File: src/rtl/cpu_types_pkg.sv
// Shared cache/memory-control protocol types: machine word and RAM status code.
package cpu_types_pkg;

  localparam int WORD_W = 32;

  typedef logic [WORD_W-1:0] word_t;

  typedef enum logic [1:0] {
    FREE   = 2'd0,
    BUSY   = 2'd1,
    ACCESS = 2'd2,
    ERROR  = 2'd3
  } ramstate_t;

endpackage : cpu_types_pkg

File: src/rtl/mem_arbiter.sv
// Memory-side responder: arbitrates instruction fetch and data access onto one RAM port,
// latching each granted request and holding it until RAM reports ACCESS.
module mem_arbiter
  import cpu_types_pkg::*;
#(
  parameter int ERR_W = 8
) (
  input  logic             CLK,
  input  logic             nRST,
  input  logic             iREN,
  input  logic             dREN,
  input  logic             dWEN,
  input  word_t            iaddr,
  input  word_t            daddr,
  input  word_t            dstore,
  output logic             iwait,
  output logic             dwait,
  output word_t            iload,
  output word_t            dload,
  output logic             ramREN,
  output logic             ramWEN,
  output word_t            ramaddr,
  output word_t            ramstore,
  input  word_t            ramload,
  input  ramstate_t        ramstate,
  output logic [ERR_W-1:0] err_count
);

  typedef enum logic [1:0] {
    IDLE,
    DREQ,
    IREQ
  } arb_state_t;

  arb_state_t       state_q, state_d;
  word_t            addr_q, addr_d;
  word_t            data_q, data_d;
  logic             wr_q, wr_d;
  word_t            iload_q, iload_d;
  word_t            dload_q, dload_d;
  logic [ERR_W-1:0] err_q, err_d;

  // NOTE: the RAM-facing address/data are driven straight from the latch registers, so
  // resetting those registers is what gives ramaddr/ramstore their reset value of zero.
  always_ff @(posedge CLK or negedge nRST) begin
    if (!nRST) begin
      state_q <= IDLE;
      addr_q  <= '0;
      data_q  <= '0;
      wr_q    <= 1'b0;
      iload_q <= '0;
      dload_q <= '0;
      err_q   <= '0;
    end else begin
      // NOTE: non-blocking assignments so every register samples the pre-edge values.
      state_q <= state_d;
      addr_q  <= addr_d;
      data_q  <= data_d;
      wr_q    <= wr_d;
      iload_q <= iload_d;
      dload_q <= dload_d;
      err_q   <= err_d;
    end
  end

  always_comb begin
    // NOTE: every output and next-state value gets a default first, so no path infers a latch.
    state_d  = state_q;
    addr_d   = addr_q;
    data_d   = data_q;
    wr_d     = wr_q;
    iload_d  = iload_q;
    dload_d  = dload_q;
    err_d    = err_q;
    ramREN   = 1'b0;
    ramWEN   = 1'b0;
    ramaddr  = addr_q;
    ramstore = data_q;
    iwait    = 1'b1;
    dwait    = 1'b1;
    iload    = iload_q;
    dload    = dload_q;

    unique case (state_q)
      IDLE: begin
        // Data wins a same-cycle tie; a combined read+write is a write.
        if (dREN || dWEN) begin
          addr_d  = daddr;
          data_d  = dstore;
          wr_d    = dWEN;
          state_d = DREQ;
        end else if (iREN) begin
          addr_d  = iaddr;
          wr_d    = 1'b0;
          state_d = IREQ;
        end
      end

      DREQ: begin
        ramREN = ~wr_q;
        ramWEN = wr_q;
        if (ramstate == ACCESS) begin
          dwait = 1'b0;
          if (!wr_q) begin
            dload   = ramload;
            dload_d = ramload;
          end
          // Hand over to a waiting fetch so data traffic cannot starve it.
          if (iREN) begin
            addr_d  = iaddr;
            wr_d    = 1'b0;
            state_d = IREQ;
          end else begin
            state_d = IDLE;
          end
        end
      end

      IREQ: begin
        ramREN = 1'b1;
        if (ramstate == ACCESS) begin
          iwait   = 1'b0;
          iload   = ramload;
          iload_d = ramload;
          if (dREN || dWEN) begin
            addr_d  = daddr;
            data_d  = dstore;
            wr_d    = dWEN;
            state_d = DREQ;
          end else begin
            state_d = IDLE;
          end
        end
      end

      default: state_d = IDLE;
    endcase

    // ERROR keeps the transaction in place (retry); only the counter moves, saturating.
    if ((state_q != IDLE) && (ramstate == ERROR) && (err_q != {ERR_W{1'b1}})) begin
      err_d = err_q + 1'b1;
    end
  end

  assign err_count = err_q;

endmodule : mem_arbiter

File: config.mk
export PLATFORM = asap7
export DESIGN_NAME = mem_arbiter
export DESIGN_NICKNAME = d
export VERILOG_FILES = /design/src/rtl/cpu_types_pkg.sv /design/src/rtl/mem_arbiter.sv
export SDC_FILE = /design/constraint.sdc
export NUM_CORES = 1
export LEC_CHECK = 0
export ABC_AREA = 1
export BUFFER_PORTS_ARGS = -buffer_cell BUFx3_ASAP7_75t_R
export CAP_MARGIN = 20
export CORE_MARGIN = 2
export CORE_UTILIZATION = 54
export CORNER = TC
export CTS_BUF_LIST = BUFx8_ASAP7_75t_R
export CTS_CLUSTER_SIZE = 16
export DETAILED_ROUTE_END_ITERATION = 10
export PLACE_DENSITY = 0.85
export SLEW_MARGIN = 30
export SYNTH_ARGS = -nofsm -noshare
export SYNTH_HDL_FRONTEND = slang
export SYNTH_SLANG_ARGS = --single-unit
export TNS_END_PERCENT = 30
File: constraint.sdc
# times in ps, capacitances in fF
create_clock -name CLK -period 280 [get_ports CLK]
set_input_delay 0 -clock CLK [delete_from_list [all_inputs] [get_ports CLK]]
set_output_delay 0 -clock CLK [all_outputs]
set_load 1 [all_outputs]
== Yosys cells after proc, flatten, opt, wreduce, memory -nomap -nowiden ==
Cells that the tools add are included.

* Output and inout port bits: 140
* Register bits: 139
* Memory bits (read-only): 0
* Memories: 0
* Memory bits (writable): 0
* Latch bits: 0

* Reductions and logical operators: 10
* Divide/modulo/power cells: 0
* Add/sub/neg operators: 1
* Shift operators: 0
* Bitwise gates (word level): 1
* Order comparisons: 0
* Multiply operators: 0
* Multiplexer cells: 32
* Equal/unequal tests: 9

{| class="wikitable"
|+ Operator list
! cell !! number
|-
| $mux W32 || 12
|-
| $pmux W32 S3 || 1
|-
| $pmux W32 S2 || 1
|-
| $mux W1 || 10
|-
| $mux W2 || 5
|-
| $add A8 B1 Y8 const B || 1
|-
| $ne A8 B8 Y1 const B || 1
|-
| $eq A2 B2 Y1 const B || 3
|-
| $ne A2 B2 Y1 const B || 3
|-
| $pmux W2 S3 || 1
|-
| $reduce_and A4 Y1 || 1
|-
| $reduce_bool A2 Y1 || 2
|-
| $ne A3 B3 Y1 const B || 1
|-
| $pmux W1 S3 || 1
|-
| $reduce_and A3 Y1 || 1
|-
| $reduce_bool A3 Y1 || 1
|-
| $eq A2 B1 Y1 const B || 1
|-
| $logic_and A1 B1 Y1 || 2
|-
| $logic_not A2 Y1 || 1
|-
| $pmux W1 S2 || 1
|-
| $reduce_and A2 Y1 || 1
|-
| $logic_or A1 B1 Y1 || 1
|-
| $not A1 Y1 || 1
|}

== Logic depth before layout (Yosys ltp) ==
Gate-level depths: netlist of run 1.

* Depth in word-level cells: 4
* Depth in mapped cells: 8
* Mapped depth without buffers: 7

== Worst setup path before layout of run 1 ==
Ideal clock, no wire load.

* Path kind: reg-to-reg
* From: reg state_q[0]
* To: reg dload_q[14]
* Required time: 258.3 ps
* Cell stages (with the launch flop): 9
* Buffers on the path: 2
* Library setup time: 21.7 ps
* Clock period less this slack: 274.3 ps
* Slack: 5.7 ps
* Arrival time: 252.6 ps
* Cell sequence: DFFASRHQNx1 -> INVx2 -> NAND2x2 -> BUFx6f -> NOR2x2 -> NAND2x2 -> BUFx4f -> NAND2x1 -> OA21x2

* Longest elaborated chain between the ends: 2

{| class="wikitable"
|+ RTL lines
! element !! line !! RTL
|-
| start: declaration || mem_arbiter.sv:35 || <nowiki>arb_state_t state_q, state_d;</nowiki>
|-
| start signal: assignment || mem_arbiter.sv:56 || <nowiki>state_q <= state_d;</nowiki>
|-
| $eq A2 B1 Y1 || n/a ||
|-
| $mux W32 || n/a ||
|-
| net dload[14] || mem_arbiter.sv:19 || <nowiki>output word_t dload,</nowiki>
|-
| end signal: assignment || mem_arbiter.sv:61 || <nowiki>dload_q <= dload_d;</nowiki>
|-
| end: declaration || mem_arbiter.sv:40 || <nowiki>word_t dload_q, dload_d;</nowiki>
|}

The timed path passes the listed nets, and every way through them passes these cells.
A chain may end at the register's enable or synchronous reset.

== Worst setup path in the final report of run 1 ==
* From: reg state_q[1]
* To: out dload[3]

* Longest elaborated chain between the ends: 2

{| class="wikitable"
|+ RTL lines
! element !! line !! RTL
|-
| $eq A2 B1 Y1 || mem_arbiter.sv:84 || <nowiki>unique case (state_q)</nowiki>
|-
| $mux W32 || n/a ||
|-
| end: declaration || mem_arbiter.sv:19 ||
|}

Every way passes these cells.

==> metrics, run 1 <==
largest net degree at the start of global routing=51; most common cell after layout, fill and taps aside=BUFx2; Max Root-Sink Buffers=2; Leak=~140 nW; Port-buffer cells=274; Crit Path Max Fanout=12; final hold vios=0; count of cell types in the netlist=24; NumNets Final=between 1,500 and 2,000; commonest cells after routing, fill and taps aside=368 x BUFx2, 298 x BUFx3, 139 x DFFASRHQNx1, 139 x TIEHIx1, 114 x INVx1; H-tree depth=4; pwr dens=between 20,000 and 25,000 nW/um2; final core area utilization=a little over 90%; largest area contributor in the netlist=DFFASRHQNx1; IR drop worst, VDD=~8600 uV; vias in the first global route=roughly 9,500; crit path kind=flip-flop to primary output; first-pass detailed-route iteration total=4; max-slew violation count=0; # setup viols final=88; First DRT Iteration DRCs=just under 300; DRC=0; Least-Margin Pin Slew=127.9 ps; synthesized flop and latch total=roughly 140; syn_area_per_cell=about 0.14 um2; DRT Wirelength=just over 4000 um; Hold Path End=err_count[1]; Initial Util=55.99%; vias=10,980; std cell rows=a little over 50; Setup WS post-layout=-23.99 ps; FF-to-FF Start=state_q[1]; Worst Hold Class=input pin to flip-flop; Num CTS Buffers=17; CP arrival=about 300 ps; fmax=3290 MHz; CTS tree=built; Synth top area share=48.49%; # fillers=about 610; hold path depth=6; worst slack, placed=-4.459 ps; chip width=between 15 and 20 um; Final GP Congestion=around 0.57; worst skew pair latency=~64 ps; sequential share of the synthesized area=approximately 48%; Sink Count=139; crit path time final=304.0 ps; first-pass GRT wire length=approximately 5200 um; Hold WS=2.065 ps; Area growth, synth to finish=62.65%; Reg clk slew, reported paths=approximately 19 ps; Rel. slew slack=between 60% and 70%; status=finished, violations left; share of cells above drive strength 1=49.94%; HP Start=ramstate[1]; share of synthesized registers carrying an async set or reset=100.0%; Die Y=18.19 um; Critical Path Sink Type=primary output; failing checks=negative setup slack; R2R depth=8; Die ar.=between 300 and 400 um2; R2R Path End=ramaddr[30]; hpwl dp=2231 um; CP required=280 ps; final setup TNS=-1002 ps; fin area=176.7 um2; RSZ-0062 raised after global routing=yes; max cap viols=0; Total GRT Usage=between 10% and 20%; top cells by area, synth=DFFASRHQNx1 48%, OAI21x1 11%, NAND2x1 8.8%; placed cell area=approximately 140 um2; ys flop type=DFFASRHQNx1; DRT antenna net count=0; Mapped Area=between 100 and 150 um2; Cells after Synth=760; root buffer cell=BUFx8; reg2reg setup slack=-10 ps; GRT Residual Overflow=0; synth warn=1; Fin Clk Skew=roughly 4.4 ps; core area=roughly 190 um2; number of I/O pins=approximately 280; final period utilization=108.6%; Critical Path Start Type=flip-flop; post-DR vias/cell=between 6 and 7; drt wl/cell=between 2 and 2.5 um; diode count=0
worst max-delay path, stage by stage, from the launching register on:
cell and delay [ps]:
DFFASRHQNx1 66, BUFx3 27, NAND2x2 14, NOR2x2 14
NAND2x2 28, BUFx8 38, NAND2x1 10, OA21x2 19
BUFx3 19
worst max path at each step:
stage,startpoint,endpoint,cells past startpoint
floorplan,state_q[0],dload_q[14],8
global placement,state_q[0],ramaddr[9],7
detailed placement,state_q[0],ramaddr[9],7
CTS,state_q[1],dload[1],8
global route,state_q[1],dload[10],8
finish,state_q[1],dload[3],8
cell usage after synthesis (3+ instances only):
cell type,count
AOI21x1,70
XOR2x2,6
BUFx4f,3
AO21x1,35
NOR2x1,78
BUFx2,29
BUFx6f,7
OA21x2,33
NAND2x1,109
DFFASRHQNx1,139
NAND2x2,7
BUFx3,9
OAI21x1,107
INVx1,115
report_power, final:
group	internal, mW	switching (mW)
Clock	0.235	0.265
Sequential	0.986	0.173
Combinational	1.06	1.13
flip-flops by register name (all words and copies together), names as in the netlist:
signal / cells
dload_q: 32
iload_q: 32
state_q: 2
ramstore: 32
err_count: 8
ramaddr: 32
wr_q: 1
area by class of cell:
cell class              instances  area [um2]  share of cell area, %
well taps                     102       2.974                  1.683
multi-input cells             455       47.05                  26.62
flip-flops and latches        139       52.69                  29.81
repair buffers                691       57.58                  32.58
clock inverters                14       2.216                  1.254
tie cells                     139       6.080                  3.440
inverters                     117       5.176                  2.929
clock buffers                  17       2.974                  1.683
layer usage:
metal / global-route usage (%) / up-vias / wire, um / part of all wire, %
M7: 0 / - / 0 / 0
M6: 0 / 0 / 0 / 0
M5: 5.586 / 2 / 311 / 7.7
M4: 6.087 / 239 / 620 / 15
M3: 26.93 / 1173 / 2137 / 53
M2: 23.14 / 5730 / 991 / 24
M1: - / 3835 / - / -
timing repair:
action / 4_1_cts / 5_1_grt
pin swaps: 2 / 2
setup endpoints to repair: 87 / 96
hold endpoints to repair: 181 / 37
gates cloned: 0 / 4
gates resized for setup: 9 / 20
setup buffers: 6 / 3
hold buffers: 260 / 108
metrics by stage:
stage | power, mW | std cells
after floorplan | 2.348 | 898
after global placement | 2.993 | 1260
after detailed placement | 3.021 | 1260
after CTS | 3.680 | 1557
after global routing | 3.953 | 1674
final | 3.849 | 1674
cell families after synthesis:
kind of cell	synth area share (%)
AOI/OAI and AO/OA	24.92
and+or+nand+nor	16.84
buffers and inverters	8.681
DFF	48.49
xor gates and xnor gates	1.033
other	0.04025
(Power assumes the default switching activity.)
==> run 2: changes to the inputs <==
Settings changed: ABC_AREA 1 to not set, CORE_UTILIZATION 54 to 53, PLACE_DENSITY 0.85 to 0.84.
==> run 2 against run 1 <==
The flow still finishes with violations (negative setup slack). Non-clock buffer count shrank 42. Clock skew is essentially flat. Synthesized cell count shrank 16%. Worst hold slack gained 3.3 ps. Clock power grew 8.0%. Die area shrank 1.6%. Critical endpoint is now dload[4].
==> metrics, run 2 <==
final period utilization=122.3% (was 108.6%); Mapped Area=104.4 um2 (was 108.7 um2); first-pass GRT wire length=5008 um (was 5205 um); Least-Margin Pin Slew=185.1 ps (was 127.9 ps); max cap viols=0 (unchanged); ys flop type=DFFASRHQNx1 (unchanged); R2R depth=7 (was 8); Worst Hold Class=input pin to flip-flop (unchanged); share of synthesized registers carrying an async set or reset=100.0% (unchanged); drt wl/cell=2.547 um (was 2.425 um); Crit Path Max Fanout=32 (was 12); status=finished, violations left (unchanged); count of cell types in the netlist=31 (was 24); # setup viols final=116 (was 88); top cells by area, synth=DFFASRHQNx1 50%, AO211x2 7.1%, OA21x2 6.8% (was DFFASRHQNx1 48%, OAI21x1 11%, NAND2x1 8.8%); synth cell count leaders=139 x DFFASRHQNx1, 78 x INVx1, 71 x NAND2x1, 70 x OA21x2, 36 x AND2x2 (was 139 x DFFASRHQNx1, 115 x INVx1, 109 x NAND2x1, 107 x OAI21x1, 78 x NOR2x1); CTS tree=built (unchanged); worst skew pair latency=64 ps (about the same); synthesized flop and latch total=139 (unchanged); share of cells above drive strength 1=61.87% (was 49.94%); Sink Count=139 (unchanged); largest area contributor in the netlist=DFFASRHQNx1 (unchanged); std cell rows=51 (unchanged); post-DR vias/cell=6.617 (was 6.559); vias=10,010 (was 10,980); largest net degree at the start of global routing=59 (was 51); Num CTS Buffers=17 (unchanged); Cells after Synth=640 (was 760); core area=191.8 um2 (was 194.1 um2); crit path kind=flip-flop to primary output (unchanged); Reg clk slew, reported paths=19 ps (about the same); Fin Clk Skew=4.433 ps (was 4.390 ps); Initial Util=54.42% (was 55.99%); Port-buffer cells=274 (unchanged); failing checks=negative setup slack (unchanged); H-tree depth=4 (unchanged); commonest cells after routing, fill and taps aside=329 x BUFx2, 290 x BUFx3, 139 x DFFASRHQNx1, 139 x TIEHIx1, 78 x INVx1 (was 368 x BUFx2, 298 x BUFx3, 139 x DFFASRHQNx1, 139 x TIEHIx1, 114 x INVx1); CP required=280 ps (about the same); Setup WS post-layout=-62.56 ps (was -23.99 ps); Die Y=18.04 um (was 18.19 um); Area growth, synth to finish=62.56% (was 62.65%); Max Root-Sink Buffers=2 (unchanged); max-slew violation count=0 (unchanged); DRC=0 (unchanged); most common cell after layout, fill and taps aside=BUFx2 (unchanged); First DRT Iteration DRCs=200 (was 296); CP Launch Point=state_q[0] (was state_q[1]); Final GP Congestion=0.5742 (was 0.5656); pwr dens=23,000 nW/um2 (was 21,780 nW/um2); vias in the first global route=8,873 (was 9,529); sequential share of the synthesized area=50.47% (was 48.49%); NumNets Final=1,533 (was 1,695); root buffer cell=BUFx8 (unchanged); Rel. slew slack=42.16% (was 60.03%); Total GRT Usage=12.32% (was 12.62%); chip width=18.04 um (was 18.19 um); hold path depth=5 (was 6); Leak=130.0 nW (was 137.0 nW); Die ar.=325.3 um2 (was 330.7 um2); CP arrival=343 ps (was 304 ps); GRT Residual Overflow=0 (unchanged); total power=3.903 mW (was 3.849 mW); synth warn=1 (unchanged); syn_area_per_cell=0.1631 um2 (was 0.1430 um2); DRT antenna net count=0 (unchanged); final hold vios=0 (unchanged); diode count=0 (unchanged); hpwl dp=2131 um (was 2231 um); most instantiated library cell after synthesis=DFFASRHQNx1 (unchanged); RSZ-0062 raised after global routing=yes (unchanged); Hold WS=5.409 ps (was 2.065 ps); Critical Path Start Type=flip-flop (unchanged); fmax=2919 MHz (was 3290 MHz); number of I/O pins=275 (unchanged); Synth top area share=50.47% (was 48.49%); HP Start=dstore[7] (was ramstate[1]); DRT Wirelength=3853 um (was 4060 um); crit path time final=342.6 ps (was 304.0 ps); Critical Path Sink Type=primary output (unchanged); FF-to-FF Start=state_q[1] (unchanged); first-pass detailed-route iteration total=4 (unchanged); IR drop worst, VDD=8914 uV (was 8586 uV); final core area utilization=88.47% (was 91.07%)
-- run 2: cell count changes in the layout (fill, tap and decap cells not counted), sizes merged, moves of 33 or more --
cell	previous run	this run
OAI21	107	1
AOI21	70	4
NOR2	80	32
NAND2	116	71
BUF	708	666
INV	127	89
OA21	33	70
AND2	2	36
AND3	1	34
-- run 2: path summary, 6_finish.rpt --
path                                endpoint  slack [ps]
max in group asynchronous        dload_q[31]         185
worst min-delay path             ramstore[7]           5
worst max-delay path                dload[4]         -63
worst max register to register   ramaddr[29]         -11
worst min register to register  err_count[7]          59
min in group asynchronous        ramaddr[19]          12
-- run 2: cells by family (layout without fill, tap and decap cells) --
kind of cell             after synthesis  in the layout  synth area share (%)
AO/OA/AOI/OAI                        178            178                 24.86
other                                  1            139               0.04189
adder cells (fa/ha/maj)                2              2                0.2514
flip-flops                           139            139                 50.47
AND/OR/NAND/NOR                      187            187                 15.88
XOR/XNOR                               5              5                0.7680
buffers and inverters                128            761                 7.736
-- run 2: area by class of cell --
cell class | instances | area (um2)
repair buffers | 649 | 54.41
flip-flops and latches | 139 | 52.69
multi-input cells | 372 | 44.03
fillers | 582 | 22.12
tie cells | 139 | 6.080
inverters | 80 | 3.543
clock inverters | 15 | 3.018
clock buffers | 17 | 2.974
well taps | 102 | 2.974
-- run 2: critical path, stage by stage (launching register included) --
cell and delay (ps):
DFFASRHQNx1 75, BUFx6f 31, OR5x1 55, BUFx10 36
NAND2x1 21, OA21x2 27, BUFx3 19
-- run 2: power breakdown --
part | leakage (nW) | switching [mW] | internal, mW
Combinational | 98.1 | 0.969 | 1.20
Clock | 6.40 | 0.294 | 0.246
Sequential | 25.6 | 0.171 | 1.03
-- run 2: timing repair --
action                                 CTS  global route
hold buffers                           238            92
setup endpoints to repair               65            95
pin swaps                                1            19
gates resized for setup                 20            15
endpoints found under the hold margin  189            61
setup buffers                            4             3
gates cloned                             5             0
-- run 2: through the flow --
stage | instance area, um2 | setup slack [ps] | cells | TNS [ps]
4_1_cts | 161.9 | -51.66 | 1418 | -3142
5_1_grt | 169.7 | -67.61 | 1513 | -4258
2_1_floorplan | 110.4 | 24.17 | 778 | 0
3_3_place_gp | 136.9 | 12.99 | 1139 | 0
6_report | 169.7 | -62.56 | 1513 | -3619
3_5_place_dp | 136.9 | 9.206 | 1139 | 0
-- run 2: metal layers --
metal	GRT usage, %	vias up	wire, um
M3	26.85	982	2053
M6	0	0	0
M4	5.013	243	495
M1	-	3487	-
M7	0	-	0
M5	5.925	0	308
M2	22.40	5299	995
==> run 3: changes to the inputs <==
Settings changed: CELL_PAD_IN_SITES_DETAIL_PLACEMENT set to 1, CELL_PAD_IN_SITES_GLOBAL_PLACEMENT set to 1, CORE_UTILIZATION 53 to 40, PLACE_DENSITY 0.84 to 0.81.
==> run 3 against run 2 <==
The run still ends with negative setup slack unresolved. Cell count rose by 4.1%. Non-clock buffer count rose by 46. Sequential cell count did not move. Highest routed layer unchanged.
==> metrics, run 3 (same netlist as run 2, synthesis figures left out) <==
status=finished, violations left (unchanged); failing checks=negative setup slack (unchanged); most common cell after layout, fill and taps aside=BUFx2 (unchanged); DRC=0 (unchanged); CP required=280 ps (about the same); core area=256.3 um2 (was 191.8 um2); First DRT Iteration DRCs=196 (was 200); GRT Residual Overflow=0 (unchanged); # fillers=1,979 (was 582); RSZ-0062 raised after global routing=yes (unchanged); vias=10,390 (was 10,010); Critical Path Sink Type=primary output (unchanged); fin area=175.7 um2 (was 169.7 um2); chip width=20.16 um (was 18.04 um); number of I/O pins=275 (unchanged); post-DR vias/cell=6.594 (was 6.617); crit path time final=330.2 ps (was 342.6 ps); DRT Wirelength=4497 um (was 3853 um); std cell rows=59 (was 51); NumNets Final=1,579 (was 1,533); CTS tree=built (unchanged); Total GRT Usage=10.90% (was 12.32%); Worst Hold Class=input pin to asynchronous set/reset pin (was input pin to flip-flop); Least-Margin Pin Slew=199.1 ps (was 185.1 ps); Sink Count=139 (unchanged); first-pass detailed-route iteration total=4 (unchanged); crit path kind=flip-flop to primary output (unchanged); first-pass GRT wire length=5533 um (was 5008 um); Die Y=20.16 um (was 18.04 um); vias in the first global route=9,141 (was 8,873); Num CTS Buffers=17 (unchanged); drt wl/cell=2.855 um (was 2.547 um); commonest cells after routing, fill and taps aside=357 x BUFx2, 304 x BUFx3, 139 x DFFASRHQNx1, 139 x TIEHIx1, 80 x INVx1 (was 329 x BUFx2, 290 x BUFx3, 139 x DFFASRHQNx1, 139 x TIEHIx1, 78 x INVx1); IR drop worst, VDD=13,850 uV (was 8914 uV); slowest library cell on the worst path=DFFASRHQNx1 (unchanged); Die ar.=406.3 um2 (was 325.3 um2); hpwl dp=2272 um (was 2131 um); final period utilization=117.9% (was 122.3%); Stages on worst setup path=8 (was 6); fmax=3029 MHz (was 2919 MHz); crit-path max cell delay=61 ps (was 75 ps); # setup viols final=137 (was 116); Crit Path Max Fanout=5 (was 32); Reg clk slew, reported paths=20 ps (was 19 ps); final hold vios=0 (unchanged); Initial Util=40.73% (was 54.42%); Critical Path Start Type=flip-flop (unchanged); Rel. slew slack=37.79% (was 42.16%); final setup TNS=-3840 ps (was -3619 ps); wire length on M2=1349 um (was 995 um); placed cell area=136.7 um2 (was 136.9 um2); root buffer cell=BUFx8 (unchanged); cell mode on critical path=BUFx3; CP arrival=330 ps (was 343 ps); R2R depth=7 (unchanged); pwr dens=23,090 nW/um2 (was 23,000 nW/um2); worst skew pair latency=64 ps (about the same); Port-buffer cells=274 (unchanged); Fin Clk Skew=4.907 ps (was 4.433 ps); H-tree depth=4 (unchanged); delay-heaviest family, CP=buffers and inverters (unchanged); Hold WS=3.023 ps (was 5.409 ps); worst path bufs/invs=5 (was 3); M3 wire length=2424 um (was 2053 um); max cap viols=0 (unchanged); Leak=139.5 nW (was 130.0 nW); Max Root-Sink Buffers=2 (unchanged); Final GP Congestion=0.5552 (was 0.5742); diode count=0 (unchanged); largest net degree at the start of global routing=75 (was 59); share of cells above drive strength 1=64.86% (was 61.87%); DRT antenna net count=0 (unchanged); max-slew violation count=0 (unchanged); total power=4.058 mW (was 3.903 mW); M4 wire length=458 um (was 495 um); Setup WS post-layout=-50.16 ps (was -62.56 ps); Area growth, synth to finish=68.29% (was 62.56%); crit-path cells=BUFx3 > INVx4 > OR5x2 > BUFx6f > BUFx12f > NAND2x1 > OA21x2 > BUFx3 (was BUFx6f > OR5x1 > BUFx10 > NAND2x1 > OA21x2 > BUFx3)
## run 3: changes by cell type in the layout (fill, tap and decap cells not counted), moves of 5 or more
cell     change
NAND2x1     -27
BUFx12f      +6
BUFx3       +14
INVx4        +5
BUFx2       +28
NAND2x2     +27
## run 3: metal layers
metal  part of all wire [%]  vias to the layer above  global-route usage, %
M1                        -                     3579                      -
M2                       30                     5833                  20.91
M3                       54                      780                  23.34
M4                       10                      193                  4.218
M5                      5.9                        0                  4.769
M6                        0                        0                      0
M7                        0                        -                      0
## run 3: what timing repair did
item	4_1_cts	5_1_grt
hold endpoints to repair	183	62
setup buffers	14	12
hold buffers	241	116
gates cloned	8	5
pin swaps	27	12
resized for setup	51	39
endpoints found under the setup margin	94	152
## run 3: cell type report
class | instances | area, um2 | share of cell area (%)
timing repair buffer | 695 | 59.09 | 33.63
sequential | 139 | 52.69 | 29.99
tap | 118 | 3.441 | 1.958
clock buffer | 17 | 2.974 | 1.693
inverter | 80 | 3.572 | 2.033
tie | 139 | 6.080 | 3.460
clock inverter | 15 | 2.231 | 1.270
multi-input combinational | 372 | 45.62 | 25.96
## run 3: per-stage QoR
step / std cells / setup WS [ps] / util (%)
final: 1575 / -50.16 / 68.54
after global placement: 1148 / 1.059 / 53.32
after floorplan: 778 / 24.17 / -
after CTS: 1443 / -45.19 / 63.88
after global routing: 1575 / -58.35 / 68.54
after detailed placement: 1148 / -2.726 / 53.32
## run 3: worst min-delay path, delay by kind of cell
| kind | cells | cell delay [ps] |
|---|---|---|
| buf+inv | 5 | 100 |
## run 3: worst paths after layout
check                              from      endpoint  slack [ps]
setup / recovery             state_q[1]     dload[25]         -50
hold / removal                     nRST   iload_q[28]           3
setup reg to reg             state_q[1]   ramaddr[22]         -43
hold reg to reg            err_count[7]  err_count[7]          62
max in group asynchronous          nRST   dload_q[17]         194
min in group CLK             dstore[16]  ramstore[16]           5
## run 3: power breakdown
group	internal (mW)	total (mW)	switching, mW
registers	1.03	1.21	0.182
logic	1.32	2.34	1.03
clock network	0.234	0.504	0.270
total	2.58	4.06	1.48
